$ cat src/rtl/fifo_write_arbiter_pkg.sv
// fifo_arbiter_pkg: shared definitions for the FIFO write-port arbiter.
//   - STATE_IDLE / STATE_LOCKED : state encodings.
//   - arb_state_t               : FSM state type built from those encodings.
//   - mod_increment()           : index + 1 with an explicit wrap to 0 at
//                                 modulus - 1, so non-power-of-two requester
//                                 counts wrap correctly.
package fifo_arbiter_pkg;

    localparam logic STATE_IDLE   = 1'b0;
    localparam logic STATE_LOCKED = 1'b1;

    typedef enum logic {
        IDLE   = STATE_IDLE,
        LOCKED = STATE_LOCKED
    } arb_state_t;

    function automatic int unsigned mod_increment(input int unsigned index,
                                                  input int unsigned modulus);
        return (index >= modulus - 1) ? 0 : index + 1;
    endfunction

endpackage

$ cat src/rtl/fifo_write_arbiter_if.sv
// fifo_write_arbiter_if: requester-side streaming bundle plus FIFO write port
// and grant status of the FIFO write arbiter.
//   request_valid/data/last : per-requester beat stream (data packed,
//                             requester i at [i*WIDTH +: WIDTH])
//   request_ready           : per-requester accept (one-hot or zero)
//   fifo_full               : full flag from the FIFO controller
//   fifo_write_enable/data  : write strobe and data to the FIFO controller
//   grant_valid/grant_index : current grant
//   locked                  : arbiter is holding a packet lock
// Modports: master = producers + FIFO side, slave = the arbiter.
interface fifo_write_arbiter_if #(
    parameter int REQUESTERS  = 4,
    parameter int WIDTH       = 8,
    parameter int INDEX_WIDTH = $clog2(REQUESTERS)
);
    logic [REQUESTERS-1:0]       request_valid;
    logic [REQUESTERS*WIDTH-1:0] request_data;
    logic [REQUESTERS-1:0]       request_last;
    logic [REQUESTERS-1:0]       request_ready;
    logic                        fifo_full;
    logic                        fifo_write_enable;
    logic [WIDTH-1:0]            fifo_write_data;
    logic                        grant_valid;
    logic [INDEX_WIDTH-1:0]      grant_index;
    logic                        locked;

    modport master (
        output request_valid, request_data, request_last, fifo_full,
        input  request_ready, fifo_write_enable, fifo_write_data,
               grant_valid, grant_index, locked
    );

    modport slave (
        input  request_valid, request_data, request_last, fifo_full,
        output request_ready, fifo_write_enable, fifo_write_data,
               grant_valid, grant_index, locked
    );
endinterface

$ cat src/rtl/fifo_write_arbiter_rr_encoder.sv
// round_robin_priority_encoder: finds the first set request bit starting at
// priority_pointer and wrapping around.
//   request          : request vector
//   priority_pointer : highest-priority index this cycle
//   found            : any request set
//   index            : winning index (valid when found)
// Two searches run in parallel: one over requests at or above the pointer,
// one over all requests. The first wins when non-empty, otherwise the
// unmasked search supplies the wrapped-around winner.
module round_robin_priority_encoder #(
    parameter int REQUESTERS  = 4,
    parameter int INDEX_WIDTH = $clog2(REQUESTERS)
) (
    input  logic [REQUESTERS-1:0]  request,
    input  logic [INDEX_WIDTH-1:0] priority_pointer,
    output logic                   found,
    output logic [INDEX_WIDTH-1:0] index
);

    logic [REQUESTERS-1:0]  masked_request;
    logic                   masked_found;
    logic [INDEX_WIDTH-1:0] masked_index;
    logic [INDEX_WIDTH-1:0] raw_index;

    generate
        for (genvar gi = 0; gi < REQUESTERS; gi++) begin : g_mask
            assign masked_request[gi] = request[gi] && (gi >= int'(priority_pointer));
        end
    endgenerate

    // Scan from the top down so the lowest set index is the last assignment.
    always_comb begin
        masked_found = 1'b0;
        masked_index = '0;
        raw_index    = '0;
        for (int i = REQUESTERS - 1; i >= 0; i--) begin
            if (masked_request[i]) begin
                masked_found = 1'b1;
                masked_index = INDEX_WIDTH'(i);
            end
            if (request[i]) begin
                raw_index = INDEX_WIDTH'(i);
            end
        end
        found = |request;
        index = masked_found ? masked_index : raw_index;
    end

endmodule

$ cat src/rtl/fifo_write_arbiter.sv
// fifo_write_arbiter: round-robin arbiter sharing one FIFO write port among
// REQUESTERS valid/ready/last producers. Zero-latency: an accepted beat is
// written to the FIFO in the same cycle, with no internal buffering.
//   clock, reset : clock and synchronous active-high reset
//   bus (slave)  : requester streams, FIFO write port, grant status
// Build option: define FIFO_WRITE_ARBITER_PACKET_LOCK_EN to keep a multi-beat
// packet contiguous (LOCKED state). Without it every beat is arbitrated
// individually, request_last is ignored and locked is tied to 0.
module fifo_write_arbiter
    import fifo_arbiter_pkg::*;
#(
    parameter int REQUESTERS  = 4,
    parameter int WIDTH       = 8,
    parameter int INDEX_WIDTH = $clog2(REQUESTERS)
) (
    input logic               clock,
    input logic               reset,
    fifo_write_arbiter_if.slave bus
);

    logic [INDEX_WIDTH-1:0] priority_pointer_reg;
    logic                   candidate_found;
    logic [INDEX_WIDTH-1:0] candidate_index;
    logic                   in_locked;
    logic [INDEX_WIDTH-1:0] owner_index;
    logic                   transfer;
    logic [WIDTH-1:0]       data_array [REQUESTERS];

    round_robin_priority_encoder #(
        .REQUESTERS (REQUESTERS),
        .INDEX_WIDTH(INDEX_WIDTH)
    ) u_encoder (
        .request         (bus.request_valid),
        .priority_pointer(priority_pointer_reg),
        .found           (candidate_found),
        .index           (candidate_index)
    );

    generate
        for (genvar gi = 0; gi < REQUESTERS; gi++) begin : g_unpack
            assign data_array[gi] = bus.request_data[gi*WIDTH +: WIDTH];
        end
    endgenerate

`ifdef FIFO_WRITE_ARBITER_PACKET_LOCK_EN
    arb_state_t             state_reg;
    logic [INDEX_WIDTH-1:0] locked_index_reg;

    assign in_locked  = (state_reg == LOCKED);
    assign bus.locked = in_locked;
`else
    assign in_locked  = 1'b0;
    assign bus.locked = 1'b0;
`endif

    always_comb begin
        bus.request_ready = '0;
        bus.grant_valid   = 1'b0;
        owner_index       = candidate_index;
        if (!reset) begin
`ifdef FIFO_WRITE_ARBITER_PACKET_LOCK_EN
            if (in_locked) begin
                // Lock owner keeps the port even while its valid is low.
                owner_index                    = locked_index_reg;
                bus.grant_valid                = 1'b1;
                bus.request_ready[owner_index] = !bus.fifo_full;
            end else
`endif
            begin
                bus.grant_valid = candidate_found;
                if (candidate_found) begin
                    bus.request_ready[owner_index] = !bus.fifo_full;
                end
            end
        end
    end

    assign transfer              = |(bus.request_valid & bus.request_ready);
    assign bus.fifo_write_enable = transfer;
    assign bus.fifo_write_data   = data_array[owner_index];
    assign bus.grant_index       = owner_index;

    always_ff @(posedge clock) begin
        if (reset) begin
            priority_pointer_reg <= '0;
`ifdef FIFO_WRITE_ARBITER_PACKET_LOCK_EN
            state_reg        <= IDLE;
            locked_index_reg <= '0;
`endif
        end else if (transfer) begin
            // The pointer only moves on a fresh grant; inside a packet it
            // already points past the owner.
            if (!in_locked) begin
                priority_pointer_reg <= INDEX_WIDTH'(mod_increment(32'(candidate_index),
                                                                   REQUESTERS));
            end
`ifdef FIFO_WRITE_ARBITER_PACKET_LOCK_EN
            if (in_locked) begin
                if (bus.request_last[locked_index_reg]) begin
                    state_reg <= IDLE;
                end
            end else if (!bus.request_last[candidate_index]) begin
                state_reg        <= LOCKED;
                locked_index_reg <= candidate_index;
            end
`endif
        end
    end

endmodule

$ cat src/flat_wrapper.sv
// flat-port wrapper written by rule: the top's interface ports become plain ports
module fifo_write_arbiter_flat import fifo_arbiter_pkg::*;
#(
    parameter int REQUESTERS  = 4,
    parameter int WIDTH       = 8,
    parameter int INDEX_WIDTH = $clog2(REQUESTERS)
)
  (clock, reset, bus_request_valid, bus_request_data, bus_request_last, bus_fifo_full, bus_request_ready, bus_fifo_write_enable, bus_fifo_write_data, bus_grant_valid, bus_grant_index, bus_locked);
  fifo_write_arbiter_if #(.REQUESTERS(REQUESTERS), .WIDTH(WIDTH), .INDEX_WIDTH(INDEX_WIDTH)) bus_i ();
  input logic clock;
  input logic reset;
  input wire logic [$bits(bus_i.request_valid)-1:0] bus_request_valid;
  input wire logic [$bits(bus_i.request_data)-1:0] bus_request_data;
  input wire logic [$bits(bus_i.request_last)-1:0] bus_request_last;
  input wire logic [$bits(bus_i.fifo_full)-1:0] bus_fifo_full;
  output wire logic [$bits(bus_i.request_ready)-1:0] bus_request_ready;
  output wire logic [$bits(bus_i.fifo_write_enable)-1:0] bus_fifo_write_enable;
  output wire logic [$bits(bus_i.fifo_write_data)-1:0] bus_fifo_write_data;
  output wire logic [$bits(bus_i.grant_valid)-1:0] bus_grant_valid;
  output wire logic [$bits(bus_i.grant_index)-1:0] bus_grant_index;
  output wire logic [$bits(bus_i.locked)-1:0] bus_locked;
  assign bus_i.request_valid = bus_request_valid;
  assign bus_i.request_data = bus_request_data;
  assign bus_i.request_last = bus_request_last;
  assign bus_i.fifo_full = bus_fifo_full;
  assign bus_request_ready = bus_i.request_ready;
  assign bus_fifo_write_enable = bus_i.fifo_write_enable;
  assign bus_fifo_write_data = bus_i.fifo_write_data;
  assign bus_grant_valid = bus_i.grant_valid;
  assign bus_grant_index = bus_i.grant_index;
  assign bus_locked = bus_i.locked;
  fifo_write_arbiter #(.REQUESTERS(REQUESTERS), .WIDTH(WIDTH), .INDEX_WIDTH(INDEX_WIDTH)) u_core (.clock(clock), .reset(reset), .bus(bus_i));
endmodule
$ cat config.mk
export PLATFORM = ihp-sg13g2
export DESIGN_NAME = fifo_write_arbiter_flat
export DESIGN_NICKNAME = d
export VERILOG_FILES = /design/src/rtl/fifo_write_arbiter_pkg.sv /design/src/rtl/fifo_write_arbiter_if.sv /design/src/rtl/fifo_write_arbiter_rr_encoder.sv /design/src/rtl/fifo_write_arbiter.sv /design/src/flat_wrapper.sv
export SDC_FILE = /design/constraint.sdc
export NUM_CORES = 1
export LEC_CHECK = 0
export BUFFER_PORTS_ARGS = -buffer_cell sg13g2_buf_2
export CORE_AREA = 20 20 83 86
export DETAILED_ROUTE_END_ITERATION = 16
export DIE_AREA = 0 0 103 106
export PLACE_DENSITY = 0.69
export SYNTH_ARGS = -nofsm -noshare
export SYNTH_HDL_FRONTEND = slang
export SYNTH_SLANG_ARGS = --single-unit
export TNS_END_PERCENT = 100
$ cat constraint.sdc
create_clock -name clock -period 3.6 [get_ports clock]
set_clock_uncertainty 0.2 [all_clocks]
set_input_delay 0.36 -clock clock [delete_from_list [all_inputs] [get_ports clock]]
set_output_delay 0.36 -clock clock [all_outputs]
set_load 0.05 [all_outputs]
==> results of run 1 <==
-- per-stage QoR --
stage	instances	utilization, %	setup slack (ns)	power (mW)	hold slack [ns]
CTS	191	51.11	1.523	0.1942	0.1843
floorplan	132	-	1.609	0.1302	0.1318
global placement	188	50.38	1.568	0.1676	0.1714
finish	191	51.11	1.523	0.1934	0.1905
detailed placement	188	50.38	1.524	0.1696	0.1773
global route	191	51.11	1.396	0.2074	0.1904
-- cells in the mapped netlist, drive strengths merged, types with 4 or more instances --
| cell type | instances |
|---|---|
| nand2b | 5 |
| a21oi | 12 |
| nand3b | 16 |
| nand2 | 9 |
| nor3 | 4 |
| a221oi | 18 |
| nor2 | 7 |
| inv | 13 |
| and2 | 5 |
| buf | 16 |
| and4 | 8 |
-- cells in the final DEF, fill, tap and decap left out, drive strengths merged --
| master | instances |
|---|---|
| nor2b | 2 |
| a221oi | 18 |
| dfrbpq | 2 |
| nand4 | 2 |
| buf | 75 |
| nor4 | 2 |
| a21oi | 12 |
| o21ai | 1 |
| a21o | 2 |
| or2 | 2 |
| and2 | 5 |
| tiehi | 2 |
| nand2b | 5 |
| nor2 | 7 |
| a22oi | 2 |
| tielo | 1 |
| nor3 | 4 |
| inv | 13 |
| and4 | 8 |
| and3 | 1 |
| nand3b | 16 |
| nand2 | 9 |
-- cells by family after synthesis --
group                  synth area share (%)
other                                0.9926
AO/OA/AOI/OAI                         29.15
flip-flops                            6.700
buffers and inverters                 17.74
AND/OR/NAND/NOR                       45.41
-- per-layer routing --
metal	up-vias	global-route usage, %	part of all wire (%)	wire [um]
Metal4	0	0	2.1	93
Metal2	485	14.39	49	2226
Metal3	28	9.414	49	2216
Metal5	-	0	0	0
Metal1	602	-	-	-
-- critical path, stage by stage --
cell	delay, ns
sg13g2_buf_2	0.07
sg13g2_buf_1	0.12
sg13g2_or2_1	0.12
sg13g2_nand4_1	0.20
sg13g2_buf_1	0.19
sg13g2_a221oi_1	0.18
sg13g2_nand3b_1	0.11
sg13g2_buf_2	0.15
-- layout make-up --
type	instances	area (um^2)	area share (%)
inverters	13	70.76	3.669
multi-input cells	98	1090	56.54
flip-flops and latches	2	97.98	5.080
clock buffers	3	27.22	1.411
tie cells	3	21.77	1.129
repair buffers	72	620.5	32.17
-- path summary, 6_finish.rpt --
kind                                  startpoint                             end  slack [ns]  cells past startpoint
setup / recovery            bus_request_valid[1]          bus_fifo_write_data[4]        1.52                      8
hold / removal    u_core.priority_pointer_reg[0]  u_core.priority_pointer_reg[0]        0.19                      2
setup reg to reg  u_core.priority_pointer_reg[1]  u_core.priority_pointer_reg[1]        2.40                      5
hold reg to reg   u_core.priority_pointer_reg[0]  u_core.priority_pointer_reg[0]        0.19                      2
-- report_power, final --
group / switching, mW / internal, mW / total (mW)
Sequential: 0.00192 / 0.0326 / 0.0345
Clock: 0.00756 / 0.0161 / 0.0238
Combinational: 0.0843 / 0.0507 / 0.135
Total: 0.0938 / 0.0995 / 0.193
==> results summary, run 1 <==
The run finished with clean final reports. Counting the fill cells in the layout gives 253. Summing all placed instances gives a cell area of 1901 um^2. The worst setup path is launched from an input port.

The most common flop cell mapped by yosys is sg13g2_dfrbpq_1. The synthesized netlist contains 27 unique library cells. The tree is rooted in a sg13g2_buf_2. The number of max-fanout violations in the final report came out at 0. The synthesized netlist cell count came out at between 100 and 150. The standby leakage power is about 120 nW. STA classifies the critical path endpoint as an output port. The time the final worst path needs with I/O delays and setup came out at ~2.1 ns.

The detail route stage leaves a number of antenna-violating nets equal to 0. The pre-antenna-repair detailed-routing pass consisted of 4 iterations. The critical path data required time came out at around 3.0 ns. The critical path is of the in -> out type. The first-pass GRT wire length is approximately 6.9 mm. The total of buffers placed on input and output ports came out at 54. The area share of the largest cell type after synthesis came out at between 10% and 20%. The reported max-cap violation count came out at 0. The number of antenna violations at the first check in global routing came out at 0.

Clock latency on the worst-skew pair, taken at its later pin, is around 0.13 ns. The final cycle utilization of the critical path came out at between 50 and 60%. After synthesis, the cell types taking the most area are sg13g2_a221oi_1, sg13g2_nand3b_1, sg13g2_and4_1, sg13g2_a21oi_1, sg13g2_dfrbpq_1. The total routing usage reported by global routing came out at under 10%. For this run the aggregate overflow at the end of global routing stands at 0. The final hold violation count was 0. In this run the vertical extent of the chip is about 110 um.

The number of levels in the clock H-tree is 1. The area inside the core boundary is 3774 um^2. The power per cell area came out at 100.3 nW/um^2. For the pin with the worst max-slew slack, the measured transition is between 0.2 and 0.25 ns. At the end of routability-driven placement, the weighted congestion stood at roughly 0.60. The number of well taps came out at 0. Dividing the detail-routed wire length by the instance count gives between 20 and 25 um. The count of routing violations after the opening detailed-route iteration is 114.

The number of setup violations in the final report came out at 0. The signed area change from the synthesized netlist to the final layout came out at 31.89%. At the worst endpoint, the arrival time is approximately 1.5 ns.

The number of diodes is 0. The number of synthesis warnings came out at 1. The highest clock rate is between 400 and 500 MHz.

The number of vias in the routed layout came out at between 1000 and 1500. The number of I/O pins is 60. TritonCTS created 3 clock buffers. The via count of the first global-routing pass came out at between 1000 and 1500. The hold-fix buffer count after cts came out at 0.

The number of flip-flops in the largest register came out at 2. The tree built by TritonCTS fans out to 2 sinks. VDD sags by at most 1.303 mV. The worst hold path belongs to the class reg -> reg. The number of setup buffers added after CTS is 0. The floorplan die width is 103 um.

The maximum number of pins on one net before global-route repair came out at 9. The relative slew slack is between 90% and 100%. The starting density of the core is just under 40%. The synthesized area per cell came out at ~11 um^2. The fraction of final layout cells sized beyond drive strength 1 is a little under a third. For this run, the post-layout net count is roughly 240. The clock passes through at most 2 buffers. The number of max-slew violations in the final report is 0.

The synthesized design contains 2 register bits. TritonCTS built the clock tree. The half-perimeter wire length of the detailed placement result is approximately 4.0 mm. The overall routed net length came out at between 4 and 5 mm. The summed negative setup slack over all endpoints is 0 ns. The design area is about 1900 um^2.

The site row count is 16. Setup repair after global routing left no endpoint under its margin. In the routed layout, each cell is associated on average with a via count of about 5.8. The number of gates given a new drive strength after cts came out at 0.

The post-CTS clock slew at the launch and capture registers of the worst setup and hold paths came out at 0.02 ns. The die area is about 11000 um^2. Summing every instance area after synthesis gives approximately 1500 um^2. The maximum fanout count along the critical path is 8. Of all cell types, the one taking the most synthesized area is sg13g2_a221oi_1. The post-detailed-route DRC marker count came out at 0. The share of the Yosys chip area taken by registers is under 10%.
(Power assumes the default switching activity.)
==> run 2, diff against run 1 <==
--- a/config.mk
+++ b/config.mk
@@ -5,11 +5,11 @@
 export SDC_FILE = /design/constraint.sdc
 export NUM_CORES = 1
 export LEC_CHECK = 0
+export ABC_AREA = 1
 export BUFFER_PORTS_ARGS = -buffer_cell sg13g2_buf_2
 export CORE_AREA = 20 20 83 86
 export DETAILED_ROUTE_END_ITERATION = 16
 export DIE_AREA = 0 0 103 106
-export PLACE_DENSITY = 0.69
 export SYNTH_ARGS = -nofsm -noshare
 export SYNTH_HDL_FRONTEND = slang
 export SYNTH_SLANG_ARGS = --single-unit
==> constraint.sdc (replaced) <==
create_clock -name clock -period 1.7 [get_ports clock]
set_clock_uncertainty 0.2 [all_clocks]
set_input_delay 0.17 -clock clock [delete_from_list [all_inputs] [get_ports clock]]
set_output_delay 0.17 -clock clock [all_outputs]
set_load 0.05 [all_outputs]
==> run 2 against run 1 <==
Effect of this change: worst setup slack worse by 1.4 ns; total power up 120%; first-iteration DRC count down 51%; hold slack worse by 0.069 ns; final cell count down 7.3%; utilization down 8.6 points.
==> results summary, run 2 <==
The run finished with clean final reports. The critical path data required time is 1.33 ns. The post-detailed-route DRC marker count is 0. The reported max-cap violation count came out at 0. The number of nets in the finished design is 222. The last weighted congestion value of the routability-driven placer is around 0.62. The count of buffering cells on the critical path with inverters included is 4. Global routing used around 5% of the available tracks. The synthesized flop and latch total came out at 2. Entering global routing, the biggest net connects 8 pins.

Final hold analysis gives a worst-case slack of 0.1219 ns. The most common library cell in the layout ignoring fill and taps is sg13g2_buf_2. Clock latency on the worst-skew pair, taken at its later pin, is 0.13 ns.

The final hold violation count came out at 0. The most used flip-flop cell after synthesis is sg13g2_dfrbpq_1. The number of antenna violations at the first check in global routing came out at 0. The fraction of final layout cells sized beyond drive strength 1 is about two fifths. Summed over its instances, the top area cell type makes up a little over a fifth of the synthesized netlist area. The worst setup path is captured at an output port. The cell area after synthesis came out at 992.5 um^2. The share of synthesized area occupied by flip-flops and latches came out at approximately a tenth.

The post-detailed-route via-to-cell ratio is roughly 4.6. The power per cell area is roughly 260 nW/um^2. The maximum fanout count along the critical path came out at 5. The total CTS buffers is 3. The relative slew slack is around 93%. After layout, the worst path uses between 90 and 100% of the clock period. The worst slack after detailed placement came out at roughly 0.13 ns. The post-CTS clock slew at the launch and capture registers of the worst setup and hold paths is around 0.020 ns.

The terminus of the critical flop-to-flop path is u_core.priority_pointer_reg[1]. After synthesis, the netlist uses 19 different library cells. The cell count after placement is around 170. Cells fill between 40% and 50% of the core in the end. The synthesized area per cell is 9.023 um^2. The library cell appearing most often on the critical path is sg13g2_buf_2. The root buffer cell chosen for the clock tree is sg13g2_buf_2. The die is between 100 and 150 um wide.

The number of flip-flops in the largest register is 2. The total of buffers placed on input and output ports came out at 54. The highest-delay cell along the critical path is sg13g2_dlygate4sd3_1. The highest clock rate came out at 628.3 MHz. The number of vias in the routed layout came out at approximately 820. The worst hold path terminates at u_core.priority_pointer_reg[0]. Once detail routing completed, the nets flagged for antenna violations numbered 0. The peak per-stage delay on the critical path is 0.36 ns. Summed over all cells, the static leakage comes to around 140 nW.

The number of setup violations in the final report came out at 0. The synthesized netlist cell count is between 100 and 150. The worst vdd rail ir drop came out at between 3 and 4 mV. Walking the worst path, the cells encountered are dlygate4sd3_1 > buf_2 > or2_1 > a21oi_2 > inv_1 > nor2_2 > buf_2. The number of max-fanout violations in the final report is 0. The starting density of the core came out at between 20% and 30%. The layout has between 200 and 300 filler cells.

Measured along the y axis, the die boundary spans between 100 and 150 um. The worst hold path class is reg -> reg. The via count of the first global-routing pass came out at 856. From synthesis to final layout, the design area changed by 61.79%. The overall routed net length is 3.880 mm. The number of max-slew violations in the final report is 0. The half-perimeter wire length of the detailed placement result came out at approximately 3.3 mm. Before antenna repair, the detailed router went through 4 iterations. The maximum root-to-sink buffer count is 2.

The area inside the core boundary came out at approximately 3800 um^2. The CTS tree is done. Sorting the synthesized cells by area gives the leading types as sg13g2_nor2b_1, sg13g2_nor2_1, sg13g2_nand2_1, sg13g2_dfrbpq_1, sg13g2_nor3_1. Leaving out fill and tap cells, the most frequent cells in the layout are sg13g2_buf_2, sg13g2_nor2b_1, sg13g2_nor2_1, sg13g2_nand2_1, sg13g2_inv_1. Counting every sink on the clock net gives 2. The number of well taps is 0.

The cell depth of the worst flop-to-flop path is 8. In the synthesized netlist, the cells that appear most often are sg13g2_nor2b_1, sg13g2_nor2_1, sg13g2_nand2_1. The worst setup path is launched from an input port. The number of diodes came out at 0. The number of synthesis warnings is 1.

The die area came out at between 10000 and 15000 um^2. The worst setup path is of the in -> out kind. The time the final worst path needs with I/O delays and setup came out at around 1.6 ns. The register-to-register setup slack came out at around 0.53 ns.

The data arrival time at the worst-slack endpoint is 1.22 ns. The routed wirelength normalized by instance count is 21.92 um. The worst hold path begins at u_core.priority_pointer_reg[0]. The number of levels in the clock H-tree came out at 1. The residual overflow from global routing came out at 0. The measured slew at the worst slew-check pin came out at approximately 0.18 ns. The filler-free cell count of the finished design came out at 177. The first-pass GRT wire length is slightly below 6 mm. The count of cells along the worst hold path is 2.

sg13g2_nor2b_1 takes more of the synthesized area than any other cell. In this run the core area contains 16 standard-cell rows. The number of I/O pins is 60. Setup slack closes at between 0.1 and 0.15 ns.

The count of routing violations after the opening detailed-route iteration is 56. In this design, the largest share of critical-path delay is due to buffers and inverters. The most common cell in the synthesized netlist is sg13g2_nor2b_1. In this run the critical register-to-register path is launched from u_core.priority_pointer_reg[1].
==> run 2: cell count changes after synthesis, sizes merged, moves of 6 or more <==
| cell | delta |
|---|---|
| a21oi | -7 |
| a221oi | -18 |
| and4 | -8 |
| buf | -13 |
| nand2 | +13 |
| nand3b | -15 |
| nor2 | +17 |
| nor2b | +22 |
| nor3 | +6 |
==> run 2: cells by family (layout without fill, tap and decap cells) <==
family	count (synthesis)	in the layout	synth area share (%)
and+or+nand+nor	84	84	71.66
other	2	3	1.463
DFF	2	2	9.872
buffers and inverters	17	83	11.88
AOI/OAI and AO/OA	5	5	5.119
==> run 2: power by group <==
part	internal, mW	total [mW]	switching, mW
Combinational	0.109	0.293	0.184
Clock	0.0342	0.0520	0.0177
Sequential	0.0692	0.0715	0.00229
Total	0.212	0.416	0.204
==> run 2: how the worst max path moves through the flow <==
stage	start	depth (start not counted)	slack, ns	end
6_report	reset	7	0.11	bus_request_ready[0]
5_1_grt	u_core.priority_pointer_reg[0]	11	-0.01	bus_fifo_write_data[7]
4_1_cts	u_core.priority_pointer_reg[1]	11	0.03	bus_fifo_write_data[0]
3_5_place_dp	bus_request_valid[0]	13	0.13	bus_fifo_write_data[0]
3_3_place_gp	bus_request_valid[0]	13	0.18	bus_fifo_write_data[0]
2_1_floorplan	u_core.priority_pointer_reg[1]	6	0.22	bus_request_ready[1]
==> run 2: timing repair <==
action | in CTS | in global routing
setup endpoints to repair | 0 | 7
hold endpoints to repair | 1 | 0
hold buffers | 1 | 0
gates resized for setup | 0 | 5
setup buffers | 0 | 4
==> run 2: worst register-to-register path: stages (launching register included) <==
cell,delay (ns)
sg13g2_dfrbpq_1,0.19
sg13g2_inv_4,0.04
sg13g2_nand3b_1,0.14
sg13g2_nand2_1,0.08
sg13g2_nor2_2,0.06
sg13g2_nand2_2,0.03
sg13g2_buf_1,0.15
sg13g2_a21oi_1,0.09
sg13g2_nor2_1,0.05
==> run 2: through the flow <==
| step | setup TNS (ns) | area [um^2] | power, mW |
|---|---|---|---|
| CTS | 0 | 1550 | 0.4050 |
| floorplan | 0 | 999.7 | 0.2568 |
| global route | -0.03991 | 1606 | 0.4508 |
| global placement | 0 | 1506 | 0.3457 |
| detailed placement | 0 | 1506 | 0.3512 |
| finish | 0 | 1606 | 0.4161 |
==> run 2: area by class of cell <==
class,instances,area (um^2),area share (%)
clock buffers,3,27.22,1.695
multi-input cells,89,767.5,47.80
tie cells,3,21.77,1.356
flip-flops and latches,2,97.98,6.102
inverters,14,81.65,5.085
repair buffers,66,609.6,37.97
==> run 2: layer usage <==
metal	GRT usage, %	wire, um	part of all wire (%)	up-vias
Metal1	-	-	-	466
Metal2	14.90	2268	58	347
Metal3	6.781	1581	41	8
Metal4	0	30	0.77	0
Metal5	0	0	0	-
==> run 3, diff against run 2 <==
--- a/config.mk
+++ b/config.mk
@@ -10,6 +10,7 @@
 export CORE_AREA = 20 20 83 86
 export DETAILED_ROUTE_END_ITERATION = 16
 export DIE_AREA = 0 0 103 106
+export REMOVE_ABC_BUFFERS = 1
 export SYNTH_ARGS = -nofsm -noshare
 export SYNTH_HDL_FRONTEND = slang
 export SYNTH_SLANG_ARGS = --single-unit
==> run 3 against run 2 <==
Effect of this change: die area stayed put; largest cell class unchanged; critical path type is now reg -> out; global-route usage fell by 0.16 points; highest routed layer unchanged; flip-flop and latch count unchanged; sequential share of layout area is essentially flat; largest power group unchanged.
==> results summary, run 3 (synthesis gave the netlist of run 2 again) <==
The highest clock rate came out at around 640 MHz. The number of max-fanout violations in the final report came out at 0. The count of clock tree sinks came out at 2. The worst pin sits at a relative slew slack of approximately 94%. The total of buffers placed on input and output ports is 54. The Metal4 wire length is 5 um. The number of nets in the finished design came out at 220. The critical path data required time is between 1 and 1.5 ns. The initial utilization of the core area, before any placement, comes to between 20% and 30%.

The total routing usage reported by global routing came out at 4.942%. The standby leakage power came out at around 140 nW. The number of flip-flops in the largest register is 2. The reported max-cap violation count is 0. The detailed-routing iteration count for the pre-antenna-repair pass is 2. The maximum number of pins on one net before global-route repair came out at 9. The worst hold slack is between 0.1 and 0.15 ns. Data on the critical path arrives at its endpoint at 1.20 ns.

The overall routed net length came out at ~3.8 mm. The endpoint type of the worst setup path is an output port. The first global-routing pass estimated between 5 and 6 mm of wire. The power per cell area came out at ~260 nW/um^2.

The floorplan die width came out at slightly above 100 um. Using the TritonRoute via totals, the vias-per-cell ratio works out to approximately 4.6. The routed layout has between 700 and 800 vias. TritonCTS built the clock tree. In the layout the commonest cells are sg13g2_buf_2, sg13g2_nor2b_1, sg13g2_nor2_1, sg13g2_nand2_1, sg13g2_inv_1. The critical path in this run is classified as reg -> out.

Relative to the synthesized area, the layout overhead comes to 60.69%. The number of levels in the clock H-tree came out at 1. The total CTS buffers came out at 3. The tree is rooted in a sg13g2_buf_2. The detailed router used layers up to and including Metal4.

The core utilization of the finished layout is between 40% and 50%. The die area is 10920 um^2. The half-perimeter wire length of the detailed placement result came out at 3.192 mm.

The first routing iteration left 25 violations. The number of max-slew violations in the final report came out at 0. The post-route Metal2 wirelength came out at approximately 2.3 mm. The count of nets left with antenna violations after detail routing is 0. Tap insertion was completed with 0 tapcells. The number of setup violations in the final report is 0.

The floorplan has 16 rows. The clock reaches the later pin of the worst-skew pair after approximately 0.14 ns. In this run the count of I/O pins placed on the die edge is 60.

The worst vdd rail ir drop is approximately 1.1 mV. The library cell used most frequently in the layout, excluding fill and tap cells, is sg13g2_buf_2. After layout, the design draws a total of around 0.42 mW. The last weighted congestion value of the routability-driven placer is 0.5869.

For this run the aggregate overflow at the end of global routing stands at 0. The fraction of final layout cells sized beyond drive strength 1 came out at between 40% and 50%. Along the worst path, the maximum fanout reaches 6. In the routed design, unresolved DRC markers number 0. Setup repair after global routing left no endpoint under its margin. The final cycle utilization of the critical path came out at between 90% and 100%. After detailed placement, the design holds a cell count of 167. The number of diodes came out at 0. The maximum root-to-sink buffer count is 2. Clock-pin slew was measured on the worst setup and hold paths at around 0.03 ns. The final hold violation count is 0.

The filler-free cell count of the finished design is 175. The count of cells along the worst hold path is 2. The Metal3 wirelength from detailed routing is ~1.5 mm. The area inside the core boundary came out at ~3800 um^2.

The via count of the first global-routing pass came out at between 800 and 900. The cell depth of the worst flop-to-flop path is 10. The number of antenna violations at the first check in global routing is 0.

The die is ~110 um tall. For the pin with the worst max-slew slack, the measured transition is 0.1620 ns. The summed negative setup slack over all endpoints came out at 0 ns. The flow ran to the end, and the final reports show no timing, DRC or antenna violations. STA classifies the critical path startpoint as a flip-flop. Dividing the detail-routed wire length by the instance count gives 21.66 um. The time the final worst path needs with I/O delays and setup is roughly 1.6 ns. The worst hold path class is reg -> reg.
## run 3: cell count changes in the layout (fill, tap and decap cells not counted), sizes merged
cell	change
buf	-2
## run 3: per-stage QoR
step / cell area, um^2 / setup slack (ns)
after floorplan: 963.4 / 0.08879
after global placement: 1493 / 0.1523
after detailed placement: 1493 / 0.1281
after CTS: 1537 / 0.05226
after global routing: 1595 / 0.003603
final: 1595 / 0.1252
## run 3: worst max-delay path: stages (launching register included)
cell             delay [ns]
sg13g2_dfrbpq_1        0.21
sg13g2_inv_4           0.04
sg13g2_nand3b_1        0.07
sg13g2_nand2_1         0.08
sg13g2_nor2_2          0.13
sg13g2_nand2_2         0.11
sg13g2_buf_2           0.14
sg13g2_nor2b_1         0.07
sg13g2_nor2_1          0.05
sg13g2_nand2_1         0.04
sg13g2_buf_2           0.15
## run 3: area by class of cell
class	instances	area, um^2
Clock buffer	3	27.22
Fill cell	265	2179
Inverter	14	81.65
Multi-Input combinational cell	89	767.5
Sequential cell	2	97.98
Tie cell	3	21.77
Timing Repair Buffer	64	598.8
## run 3: worst paths after layout
kind	startpoint	to	slack, ns
setup / recovery	u_core.priority_pointer_reg[1]	bus_fifo_write_data[6]	0.13
hold / removal	u_core.priority_pointer_reg[0]	u_core.priority_pointer_reg[0]	0.12
setup reg to reg	u_core.priority_pointer_reg[1]	u_core.priority_pointer_reg[1]	0.46
hold reg to reg	u_core.priority_pointer_reg[0]	u_core.priority_pointer_reg[0]	0.12
## run 3: what timing repair did
action,CTS,global route
endpoints found under the hold margin,1,0
resized for setup,0,4
hold buffers,1,0
setup buffers,0,4
endpoints found under the setup margin,0,9
## run 3: routing by layer
layer   vias to the layer above  GRT usage, %
Metal4                        0             0
Metal1                      458             -
Metal3                        4         6.814
Metal2                      335         14.07
Metal5                        -             0
## run 3: power breakdown
part / internal [mW] / switching [mW] / total, mW
combinational: 0.107 / 0.184 / 0.291
sequential: 0.0692 / 0.00234 / 0.0715
clock: 0.0342 / 0.0192 / 0.0536
total: 0.211 / 0.205 / 0.416
